### src/rtl/seq_alu_pkg.sv
// -----------------------------------------------------------------------------
// seq_alu_pkg
// Shared constants for the sequential ALU: the ALU2OP_* 5-bit operation
// codes, the control FSM state type, the per-op flag update mask and the
// signed-overflow helpers used by the add/subtract paths.
// -----------------------------------------------------------------------------
package seq_alu_pkg;

  localparam logic [4:0] ALU2OP_PD1 = 5'd0;
  localparam logic [4:0] ALU2OP_PD2 = 5'd1;
  localparam logic [4:0] ALU2OP_ADD = 5'd2;
  localparam logic [4:0] ALU2OP_SUB = 5'd3;
  localparam logic [4:0] ALU2OP_ADC = 5'd4;
  localparam logic [4:0] ALU2OP_SBB = 5'd5;
  localparam logic [4:0] ALU2OP_SAR = 5'd6;
  localparam logic [4:0] ALU2OP_SLR = 5'd7;
  localparam logic [4:0] ALU2OP_SAL = 5'd8;
  localparam logic [4:0] ALU2OP_SLL = 5'd9;
  localparam logic [4:0] ALU2OP_ROL = 5'd10;
  localparam logic [4:0] ALU2OP_ROR = 5'd11;
  localparam logic [4:0] ALU2OP_AND = 5'd12;
  localparam logic [4:0] ALU2OP_OR  = 5'd13;
  localparam logic [4:0] ALU2OP_XOR = 5'd14;
  localparam logic [4:0] ALU2OP_NOT = 5'd15;
  localparam logic [4:0] ALU2OP_MUL = 5'd16;
  localparam logic [4:0] ALU2OP_DIV = 5'd17;

  typedef enum logic {ST_IDLE, ST_BUSY} state_e;

  // Which architectural registers a single-cycle op writes.
  typedef struct packed {
    logic res;  // o_Result (and clears o_ResultHi)
    logic zs;   // Z and S
    logic c;    // carry/borrow
    logic of;   // signed overflow
  } upd_t;

  function automatic logic add_ovf(input logic a_msb, input logic b_msb, input logic r_msb);
    return (a_msb == b_msb) && (r_msb != a_msb);
  endfunction

  function automatic logic sub_ovf(input logic a_msb, input logic b_msb, input logic r_msb);
    return (a_msb != b_msb) && (r_msb != a_msb);
  endfunction

endpackage

### src/rtl/seq_alu_muldiv.sv
// -----------------------------------------------------------------------------
// seq_alu_muldiv
// WIDTH-step iterative unsigned multiply (shift-add) and restoring divide.
// Operands load on start; one step runs per clock while active; done is high
// during the cycle whose closing edge performs the final step, so res_lo /
// res_hi carry the finished result exactly when done is high.
//   clk, rst         clock, synchronous active-high reset
//   start, is_div    load operands and select divide (1) or multiply (0)
//   op_a, op_b       multiplicand/multiplier or dividend/divisor
//   done             final-step strobe
//   div_mode         operation captured at start
//   res_lo, res_hi   step result: product low/high or quotient/remainder
// -----------------------------------------------------------------------------
module seq_alu_muldiv #(
  parameter int WIDTH = 8
) (
  input  logic             clk,
  input  logic             rst,
  input  logic             start,
  input  logic             is_div,
  input  logic [WIDTH-1:0] op_a,
  input  logic [WIDTH-1:0] op_b,
  output logic             done,
  output logic             div_mode,
  output logic [WIDTH-1:0] res_lo,
  output logic [WIDTH-1:0] res_hi
);

  localparam int CW = $clog2(WIDTH);
  localparam logic [CW-1:0] LAST_STEP = CW'(WIDTH - 1);

  logic             active;
  logic [CW-1:0]    cnt;
  logic [WIDTH-1:0] hi, lo, m;
  logic [WIDTH:0]   mul_sum, div_shift, div_diff;
  logic             div_ge;

  // Multiply: {hi,lo} starts as {0,op_a}; each step conditionally adds the
  // multiplicand into hi and shifts the pair right, carry entering hi MSB.
  // Divide: {hi,lo} starts as {0,dividend}; each step shifts one dividend bit
  // into the partial remainder and keeps the subtraction if it did not borrow.
  always_comb begin
    mul_sum   = {1'b0, hi} + (lo[0] ? {1'b0, m} : '0);
    div_shift = {hi, lo[WIDTH-1]};
    div_diff  = div_shift - {1'b0, m};
    div_ge    = ~div_diff[WIDTH];
    if (div_mode) begin
      res_hi = div_ge ? div_diff[WIDTH-1:0] : div_shift[WIDTH-1:0];
      res_lo = {lo[WIDTH-2:0], div_ge};
    end else begin
      res_hi = mul_sum[WIDTH:1];
      res_lo = {mul_sum[0], lo[WIDTH-1:1]};
    end
  end

  assign done = active && (cnt == '0);

  // NOTE: clocked state uses non-blocking assignments so every flop samples
  // pre-edge values regardless of block evaluation order.
  always_ff @(posedge clk) begin
    if (rst) begin
      active <= 1'b0;
      cnt    <= '0;
    end else if (start) begin
      active <= 1'b1;
      cnt    <= LAST_STEP;
    end else if (active) begin
      cnt <= cnt - CW'(1);
      if (cnt == '0) active <= 1'b0;
    end
  end

  // NOTE: datapath registers are deliberately left out of reset; they are
  // always loaded on start before being observed, which keeps reset fan-out
  // to the control flops only.
  always_ff @(posedge clk) begin
    if (start) begin
      hi       <= '0;
      lo       <= op_a;
      m        <= op_b;
      div_mode <= is_div;
    end else if (active) begin
      hi <= res_hi;
      lo <= res_lo;
    end
  end

endmodule

### src/rtl/seq_alu.sv
// -----------------------------------------------------------------------------
// seq_alu
// Multi-cycle ALU with valid/ready issue, carry chaining (ADC/SBB), shifts,
// rotates, logic ops and iterative unsigned MUL/DIV with a double-width result.
//   i_CLK, i_RST              clock, synchronous active-high reset
//   i_Valid / o_Ready         request handshake (accept on i_Valid && o_Ready)
//   i_ALUOp                   ALU2OP_* code
//   i_Data1, i_Data2          operands
//   o_Valid                   one-cycle result strobe
//   o_Result, o_ResultHi      result / MUL high half or DIV remainder
//   o_Z, o_S, o_C, o_OF       flag register
//   o_DivZero                 pulses with o_Valid for a divide by zero
// -----------------------------------------------------------------------------
module seq_alu
  import seq_alu_pkg::*;
#(
  parameter int WIDTH = 8
) (
  input  logic             i_CLK,
  input  logic             i_RST,
  input  logic             i_Valid,
  output logic             o_Ready,
  input  logic [4:0]       i_ALUOp,
  input  logic [WIDTH-1:0] i_Data1,
  input  logic [WIDTH-1:0] i_Data2,
  output logic             o_Valid,
  output logic [WIDTH-1:0] o_Result,
  output logic [WIDTH-1:0] o_ResultHi,
  output logic             o_Z,
  output logic             o_S,
  output logic             o_C,
  output logic             o_OF,
  output logic             o_DivZero
);

  localparam int SW = $clog2(WIDTH);
  localparam logic [WIDTH-1:0] W_VAL = WIDTH'(WIDTH);

  state_e           state;
  logic             div_zero, md_start, md_done, md_div, carry_in, is_shift;
  logic [WIDTH-1:0] md_lo, md_hi, alu_res, rot_amt, rol_res, ror_res;
  logic [WIDTH:0]   add_w, sub_w, shl_w, shr_w, sar_w;
  logic [SW-1:0]    sh_amt;
  logic             sh_big, sh_zero, rot_zero, alu_c, alu_of;
  upd_t             upd;

  assign div_zero = (i_ALUOp == ALU2OP_DIV) && (i_Data2 == '0);
  assign md_start = (state == ST_IDLE) && i_Valid &&
                    ((i_ALUOp == ALU2OP_MUL) || ((i_ALUOp == ALU2OP_DIV) && !div_zero));
  assign carry_in = ((i_ALUOp == ALU2OP_ADC) || (i_ALUOp == ALU2OP_SBB)) && o_C;
  assign is_shift = (i_ALUOp >= ALU2OP_SAR) && (i_ALUOp <= ALU2OP_ROR);

  // Shift amounts below WIDTH fit in sh_amt exactly; sh_big covers the rest.
  // The extra bit on each shift vector catches the last bit shifted out.
  assign sh_amt   = i_Data2[SW-1:0];
  assign sh_big   = (i_Data2 >= W_VAL);
  assign sh_zero  = (i_Data2 == '0);
  assign rot_amt  = i_Data2 % W_VAL;
  assign rot_zero = (rot_amt == '0);
  assign add_w    = {1'b0, i_Data1} + {1'b0, i_Data2} + (WIDTH+1)'(carry_in);
  assign sub_w    = {1'b0, i_Data1} - {1'b0, i_Data2} - (WIDTH+1)'(carry_in);
  assign shl_w    = {1'b0, i_Data1} << sh_amt;
  assign shr_w    = {i_Data1, 1'b0} >> sh_amt;
  assign sar_w    = $signed({i_Data1, 1'b0}) >>> sh_amt;
  assign rol_res  = (i_Data1 << rot_amt) | (i_Data1 >> (W_VAL - rot_amt));
  assign ror_res  = (i_Data1 >> rot_amt) | (i_Data1 << (W_VAL - rot_amt));

  // NOTE: every output of this block gets a default first, so no path through
  // the case statement leaves a value unassigned and no latch is inferred.
  always_comb begin
    alu_res = i_Data1;
    alu_c   = o_C;
    alu_of  = o_OF;
    upd     = '0;
    unique case (i_ALUOp)
      ALU2OP_PD1: upd.res = 1'b1;
      ALU2OP_PD2: begin alu_res = i_Data2; upd.res = 1'b1; end
      ALU2OP_NOT: begin alu_res = ~i_Data1; upd.res = 1'b1; end
      ALU2OP_ADD, ALU2OP_ADC: begin
        alu_res = add_w[WIDTH-1:0];
        alu_c   = add_w[WIDTH];
        alu_of  = add_ovf(i_Data1[WIDTH-1], i_Data2[WIDTH-1], alu_res[WIDTH-1]);
        upd     = '1;
      end
      ALU2OP_SUB, ALU2OP_SBB: begin
        alu_res = sub_w[WIDTH-1:0];
        alu_c   = sub_w[WIDTH];
        alu_of  = sub_ovf(i_Data1[WIDTH-1], i_Data2[WIDTH-1], alu_res[WIDTH-1]);
        upd     = '1;
      end
      ALU2OP_SAR: begin
        if (sh_big) begin
          alu_res = {WIDTH{i_Data1[WIDTH-1]}};
          alu_c   = i_Data1[WIDTH-1];
        end else if (!sh_zero) begin
          alu_res = sar_w[WIDTH:1];
          alu_c   = sar_w[0];
        end
        upd = '{res: 1'b1, zs: 1'b1, c: !sh_zero, of: 1'b1};
      end
      ALU2OP_SLR: begin
        if (sh_big) begin
          alu_res = '0;
          alu_c   = 1'b0;
        end else if (!sh_zero) begin
          alu_res = shr_w[WIDTH:1];
          alu_c   = shr_w[0];
        end
        upd = '{res: 1'b1, zs: 1'b1, c: !sh_zero, of: 1'b1};
      end
      ALU2OP_SAL, ALU2OP_SLL: begin
        if (sh_big) begin
          alu_res = '0;
          alu_c   = 1'b0;
        end else if (!sh_zero) begin
          alu_res = shl_w[WIDTH-1:0];
          alu_c   = shl_w[WIDTH];
        end
        upd = '{res: 1'b1, zs: 1'b1, c: !sh_zero, of: 1'b1};
      end
      ALU2OP_ROL: begin
        if (!rot_zero) alu_res = rol_res;
        alu_c = alu_res[0];
        upd   = '{res: 1'b1, zs: 1'b1, c: !rot_zero, of: 1'b1};
      end
      ALU2OP_ROR: begin
        if (!rot_zero) alu_res = ror_res;
        alu_c = alu_res[WIDTH-1];
        upd   = '{res: 1'b1, zs: 1'b1, c: !rot_zero, of: 1'b1};
      end
      ALU2OP_AND, ALU2OP_OR, ALU2OP_XOR: begin
        if (i_ALUOp == ALU2OP_AND)     alu_res = i_Data1 & i_Data2;
        else if (i_ALUOp == ALU2OP_OR) alu_res = i_Data1 | i_Data2;
        else                           alu_res = i_Data1 ^ i_Data2;
        alu_c  = 1'b0;
        alu_of = 1'b0;
        upd    = '1;
      end
      default: ;  // MUL/DIV go to the iterative unit; 18-31 change nothing
    endcase
    if (is_shift) alu_of = alu_res[WIDTH-1] ^ i_Data1[WIDTH-1];
  end

  seq_alu_muldiv #(.WIDTH(WIDTH)) u_muldiv (
    .clk      (i_CLK),
    .rst      (i_RST),
    .start    (md_start),
    .is_div   (i_ALUOp == ALU2OP_DIV),
    .op_a     (i_Data1),
    .op_b     (i_Data2),
    .done     (md_done),
    .div_mode (md_div),
    .res_lo   (md_lo),
    .res_hi   (md_hi)
  );

  always_ff @(posedge i_CLK) begin
    if (i_RST) begin
      state      <= ST_IDLE;
      o_Ready    <= 1'b1;
      o_Valid    <= 1'b0;
      o_Result   <= '0;
      o_ResultHi <= '0;
      o_Z        <= 1'b0;
      o_S        <= 1'b0;
      o_C        <= 1'b0;
      o_OF       <= 1'b0;
      o_DivZero  <= 1'b0;
    end else begin
      o_Valid   <= 1'b0;
      o_DivZero <= 1'b0;
      unique case (state)
        ST_IDLE: begin
          if (md_start) begin
            state   <= ST_BUSY;
            o_Ready <= 1'b0;
          end else if (i_Valid) begin
            o_Valid <= 1'b1;
            if (div_zero) begin
              // Divide by zero finishes immediately with a saturated quotient.
              o_Result   <= '1;
              o_ResultHi <= i_Data1;
              o_DivZero  <= 1'b1;
              o_Z        <= 1'b0;
              o_S        <= 1'b1;
              o_C        <= 1'b0;
              o_OF       <= 1'b1;
            end else begin
              if (upd.res) begin
                o_Result   <= alu_res;
                o_ResultHi <= '0;
              end
              if (upd.zs) begin
                o_Z <= (alu_res == '0);
                o_S <= alu_res[WIDTH-1];
              end
              if (upd.c)  o_C  <= alu_c;
              if (upd.of) o_OF <= alu_of;
            end
          end
        end
        ST_BUSY: begin
          if (md_done) begin
            state      <= ST_IDLE;
            o_Ready    <= 1'b1;
            o_Valid    <= 1'b1;
            o_Result   <= md_lo;
            o_ResultHi <= md_hi;
            // MUL flags describe the full double-width product.
            o_Z  <= md_div ? (md_lo == '0) : ({md_hi, md_lo} == '0);
            o_S  <= md_div ? md_lo[WIDTH-1] : md_hi[WIDTH-1];
            o_C  <= !md_div && (md_hi != '0);
            o_OF <= !md_div && (md_hi != '0);
          end
        end
        default: state <= ST_IDLE;
      endcase
    end
  end

endmodule

### config.mk
export PLATFORM = ihp-sg13g2
export DESIGN_NAME = seq_alu
export DESIGN_NICKNAME = d
export VERILOG_FILES = /design/src/rtl/seq_alu_pkg.sv /design/src/rtl/seq_alu_muldiv.sv /design/src/rtl/seq_alu.sv
export SDC_FILE = /design/constraint.sdc
export NUM_CORES = 1
export LEC_CHECK = 0
export BUFFER_PORTS_ARGS = -buffer_cell sg13g2_buf_2
export CORE_UTILIZATION = 55
export DETAILED_ROUTE_END_ITERATION = 10
export GPL_TIMING_DRIVEN = 1
export HOLD_SLACK_MARGIN = 0.03
export PLACE_DENSITY_LB_ADDON = 0.3
export SYNTH_ARGS = -nofsm -noshare
export SYNTH_HDL_FRONTEND = slang
export SYNTH_HIERARCHICAL = 1
export SYNTH_SLANG_ARGS = --single-unit
### constraint.sdc
create_clock -name i_CLK -period 2.89 [get_ports i_CLK]
set_clock_uncertainty 0.05 [all_clocks]
set_input_delay 0.4335 -clock i_CLK [delete_from_list [all_inputs] [get_ports i_CLK]]
set_output_delay 0.4335 -clock i_CLK [all_outputs]
set_load 0.02 [all_outputs]
==> out/results.ini, run 1 <==
[run_status]
status=complete, no violations

[timing]
slew_violations=0
setup_tns_ps=0
period_share_pct=92.6
fanout_violations=0
hold_viol=0
min_period_ps=2680
slew_headroom_pct=79.0
setup_viol=0
rsz0062_at_grt=no
worstMarginPinSlew_ps=526
clock.fmax_ghz=0.374

[yosys]
yosysTopAreaCellShare_pct=21.3
synthMostInstantiatedCell=nand2_1
synth.area.top_cells=dfrbpq_1, nand2_1, mux2_1, a21oi_1, o21ai_1
synthCells=992
ys_ff_latch=53
synth_flop_cell=dfrbpq_1
yosysUniqueCellTypes=41
syn_area_sq_mm=0.0122
syn_area_per_cell_sq_um=12.3
yosysTopAreaCell=dfrbpq_1
ys_warn_count=4
ys_seq_area_share_pct=21.3
yosys-top-cells-count=nand2_1, a21oi_1, nor2_1, o21ai_1, dfrbpq_1

[floorplanning]
start_util_pct=55.8
die-area_sq_mm=0.0339
core_sq_mm=0.0219
pin_count=47
taps=0
die_y_microns=184
rows=39
die_x_microns=184

[final_layout]
layout.area.seq_sq_mm=0.00260
final_layout_size_suffix_gt1_share_pct=6.92
multiInputGateArea_sq_mm=0.00851
fin_cells=1113
final_nets=1136
syn_to_final_growth_pct=7.35
fin_area_sq_mm=0.0131
diodes=0
fillers=1275

[global_route]
grt_antenna_before_repair=0
overflow=0
grt_pass1_vias=7394
grt_pass1_wl_mm=47.8
grt_max_degree=9
grtUsageTotal_pct=12.1

[cts]
clock_latency_ps=180
htreeDepth=3
cts_tree=built
postCtsSetupBuffers=0
cts_root_buf=buf_8
cts_resized=0
postCtsHoldBufs=0
cts_made_buffers=9
cts_max_path_buffers=2
clock-sinks=53
path_clk_slew_ps=30

[drt]
wl_metal2_mm=14.1
drtIter0Drc=750
vias_per_cell=6.99
drt_wl_total_mm=30.3
vias=7776
firstDrtPassIters=4
final_antenna_net_count=0
route.detailed.drc=0
routed-wl-metal4_mm=2.52
drt-wirelength-per-cell_microns=27.3
wl_metal3_mm=13.6

[placement]
dp.cells=1101
placed_area_sq_mm=0.0129
place.gp.congestion=0.598
port_buffers=46
hpwl_mm=25.1

[power_and_ir_drop]
clock_power_share_pct=14.2
p_per_area_mw_per_mm2=222
leakagePower_nw=592
power.switching_w=0.00102
pwr-share-seq_pct=42.3
p_int_w=0.00188
ir_drop_v=0.00689
swShare_pct=35.3
combPwrFrac_pct=43.5

[critical_path]
crit_type=register to register
cp.required_ps=2900
startpoint_type=register
critPathMaxFanout=8
cp_data_arrival_time_ps=2690
critPathCaptureType=register

[hold_path]
hold_path_class=register to register

[job]
cap_violations=0

## per-layer routing
metal / GRT usage [%] / up-vias / part of all wire [%]
Metal4: 0.677 / 10 / 8.3
Metal5: 0.105 / - / 0.43
Metal2: 29.9 / 3585 / 47
Metal1: - / 3766 / -
Metal3: 18.9 / 415 / 45
## cell type report
type / instances / area share [%]
clock buffers: 9 / 1.62
tie cells: 53 / 2.93
clock inverters: 3 / 0.125
repair buffers: 147 / 8.79
multi-input cells: 807 / 64.9
flip-flops and latches: 53 / 19.8
inverters: 41 / 1.80
## cell families (layout without fill, tap and decap cells)
logic type      Yosys count  in the layout  share of synthesized area [%]
mux                      53             53                           9.04
buf+inv                 130            200                           8.92
xor+xnor                 38             38                           4.52
simple gates            456            456                           33.8
compound gates          260            260                           22.3
other cells               2             53                          0.119
flops                    53             53                           21.3
## final timing paths
kind / cells after the start / from / slack [ps] / end
worst max-delay path: 15 / u_muldiv/hi[1] / 210 / o_OF
worst min-delay path: 2 / o_Result[5] / 250 / o_Result[5]
worst min register to register: 2 / o_Result[5] / 250 / o_Result[5]
worst max register to register: 15 / u_muldiv/hi[1] / 210 / o_OF
## worst max-delay path: stages, from the launching register on
cell      delay (ps)
dfrbpq_1         270
inv_1            140
a221oi_1         190
and4_1           230
o21ai_1          110
o21ai_1          100
nand3_1          350
or4_1            280
and3_1           100
nor4_1           180
a21o_1           190
a21oi_1           80
inv_1             60
mux2_1           110
or3_1             90
o21ai_1           50
## flip-flops by register name, indices dropped and copies added (netlist names), 3 cells and up
name,flops
o_Result,8
o_ResultHi,8
u_muldiv/cnt,3
u_muldiv/hi,8
u_muldiv/lo,8
u_muldiv/m,8
## metrics by stage
step / hold slack [ps] / util [%] / power (W) / setup slack [ps]
finish: 245 / 60.0 / 0.00290 / 213
CTS: 248 / 60.0 / 0.00288 / 253
global route: 270 / 60.0 / 0.00307 / 16.2
floorplan: 281 / - / 0.00219 / 740
global placement: 233 / 58.9 / 0.00245 / 388
detailed placement: 239 / 58.9 / 0.00247 / 275
## power groups by stage
stage | Clock, W | Combinational [W] | Sequential [W]
finish | 0.000411 | 0.00126 | 0.00123
global route | 0.000449 | 0.00138 | 0.00124
CTS | 0.000418 | 0.00123 | 0.00123
detailed placement | 0 | 0.00123 | 0.00124
global placement | 0 | 0.00122 | 0.00123
floorplan | 0 | 0.00100 | 0.00119
## placed cells by master, fill, tap and decap left out, types with 12 or more instances in the layout
cell / count
nor4_1: 12
xnor2_1: 27
a21oi_1: 84
and2_1: 20
a21o_1: 20
a22oi_1: 32
nand2_1: 115
dfrbpq_1: 53
nand3_1: 44
inv_1: 43
mux2_1: 45
buf_1: 100
nor3_1: 36
nand4_1: 19
tiehi: 53
or2_1: 14
nor2b_1: 31
buf_2: 47
a221oi_1: 42
nand2b_1: 29
o21ai_1: 80
nor2_1: 81
(Power assumes the default switching activity.)
==> run 2: changes to the inputs <==
Settings changed: CORE_ASPECT_RATIO set to 1.2.
==> run 2 against run 1 <==
Via count is 0.22% higher; clock power barely moved; global-route usage is 0.14 points lower; combinational power about the same; register-to-register slack barely moved; critical endpoint unchanged; largest cell class unchanged.
==> out/results.ini, run 2 (synthesized netlist as in run 1, its figures left out) <==
[power_and_ir_drop]
p_per_area_mw_per_mm2=224
pwr-share-seq_pct=42.0
combPwrFrac_pct=43.8
clock_power_share_pct=14.1
power_w=0.00293
ir_drop_v=0.00627
p_int_w=0.00189
swShare_pct=35.3
leakagePower_nw=564
power.switching_w=0.00104

[global_route]
grt_antenna_before_repair=0
grt_pass1_vias=7050
grtUsageTotal_pct=12.0
grt_max_degree=9
grt_pass1_wl_mm=46.8
overflow=0

[timing]
fanout_violations=0
fin_ws_ps=211
hold_viol=0
slew_headroom_pct=81.6
setup_tns_ps=0
worstMarginPinSlew_ps=462
clock.fmax_ghz=0.373
setup_viol=0
rsz0062_at_grt=no
slew_violations=0
min_period_ps=2680
period_share_pct=92.7

[critical_path]
critPathCaptureType=register
reg2reg_from=u_muldiv/m[1]
crit_start=u_muldiv/m[1]
regToRegEndpoint=o_OF
crit_type=register to register
critPathMaxFanout=8
crit_end=o_OF
ff2ff_path_depth=15
cp.required_ps=2880
startpoint_type=register
rrSetupSlack_ps=210
cp_data_arrival_time_ps=2670

[drt]
vias_per_cell=7.03
drt_wl_total_mm=30.6
routed-wl-metal4_mm=3.55
wl_metal3_mm=11.6
final_antenna_net_count=0
firstDrtPassIters=5
wl_metal2_mm=15.4
vias=7793
route.detailed.drc=0
drt-wirelength-per-cell_microns=27.6
drtIter0Drc=795

[placement]
port_buffers=46
hpwl_mm=25.1
place.gp.congestion=0.525
post-place-ws_ps=259

[final_layout]
diodes=0
fillers=1265
final_layout_size_suffix_gt1_share_pct=7.49
final_common_cell=nand2_1
syn_to_final_growth_pct=7.31
multiInputGateArea_sq_mm=0.00851
layout.area.seq_sq_mm=0.00260
final_nets=1131
final_cell_mix=nand2_1, buf_1, a21oi_1

[cts]
cts_made_buffers=9
path_clk_slew_ps=30
clock_latency_ps=180
cts_root_buf=buf_8
clock-sinks=53
cts_tree=built
cts_max_path_buffers=2
postCtsHoldBufs=0
htreeDepth=3

[floorplanning]
pin_count=47
die-area_sq_mm=0.0339
core_sq_mm=0.0215
taps=0
die_x_microns=171
start_util_pct=56.8
rows=42
die_y_microns=198

[hold_path]
hold_path_class=register to register

[job]
cap_violations=0

[run_status]
status=complete, no violations

==> run 2: cell types whose count changed in the layout (fill, tap and decap cells not counted), sizes merged <==
cell and change:
buf -5
==> run 2: routing by layer <==
metal	share of wire (%)	vias up	global-route usage, %
Metal1	-	3763	-
Metal2	50	3522	32.8
Metal3	38	504	15.7
Metal4	12	4	1.21
Metal5	0.16	-	0
==> run 2: power by group through the flow <==
stage	clock (W)	sequential [W]	combinational, W
6_report	0.000414	0.00123	0.00128
3_3_place_gp	0	0.00123	0.00121
5_1_grt	0.000443	0.00124	0.00140
4_1_cts	0.000420	0.00123	0.00123
2_1_floorplan	0	0.00119	0.00100
3_5_place_dp	0	0.00124	0.00123
==> run 2: what timing repair did <==
action / in CTS / in global routing
gates resized for setup: 0 / 0
setup buffers: 0 / 2
setup endpoints to repair: 0 / 1
==> run 2: layout make-up <==
type                       count  area share, %
sequential                    53           19.8
timing repair buffer         142           8.75
clock buffer                   9           1.62
multi-input combinational    807           65.0
clock inverter                 3          0.125
inverter                      41           1.80
tie                           53           2.94
==> run 2: worst min-delay path by stage <==
stage / to / startpoint / depth (start not counted)
floorplan: u_muldiv/cnt[1] / u_muldiv/cnt[1] / 2
global placement: o_Result[2] / o_Result[2] / 2
detailed placement: o_Result[2] / o_Result[2] / 2
CTS: o_Result[2] / o_Result[2] / 2
global route: o_Result[2] / o_Result[2] / 2
finish: o_Result[2] / o_Result[2] / 2
==> run 2: worst max-delay path: stages (launching register included) <==
cell and delay [ps]:
dfrbpq_1 240, a22oi_1 220, or2_1 160, a221oi_1 120
nor3_1 220, a221oi_1 80, nor3_1 200, mux2_1 210
nor4_2 220, nor4_1 110, a21o_1 170, a21oi_1 110
inv_1 60, mux2_1 130, or3_1 150, o21ai_1 100
==> run 2: per-stage QoR <==
step	hold WS, ps	cell area (sq um)	std cells	utilization (%)
after floorplan	281	12600	1043	-
after global placement	235	12900	1094	59.8
after detailed placement	239	12900	1094	59.8
after CTS	247	13100	1106	60.9
after global routing	260	13100	1108	61.0
final	244	13100	1108	61.0
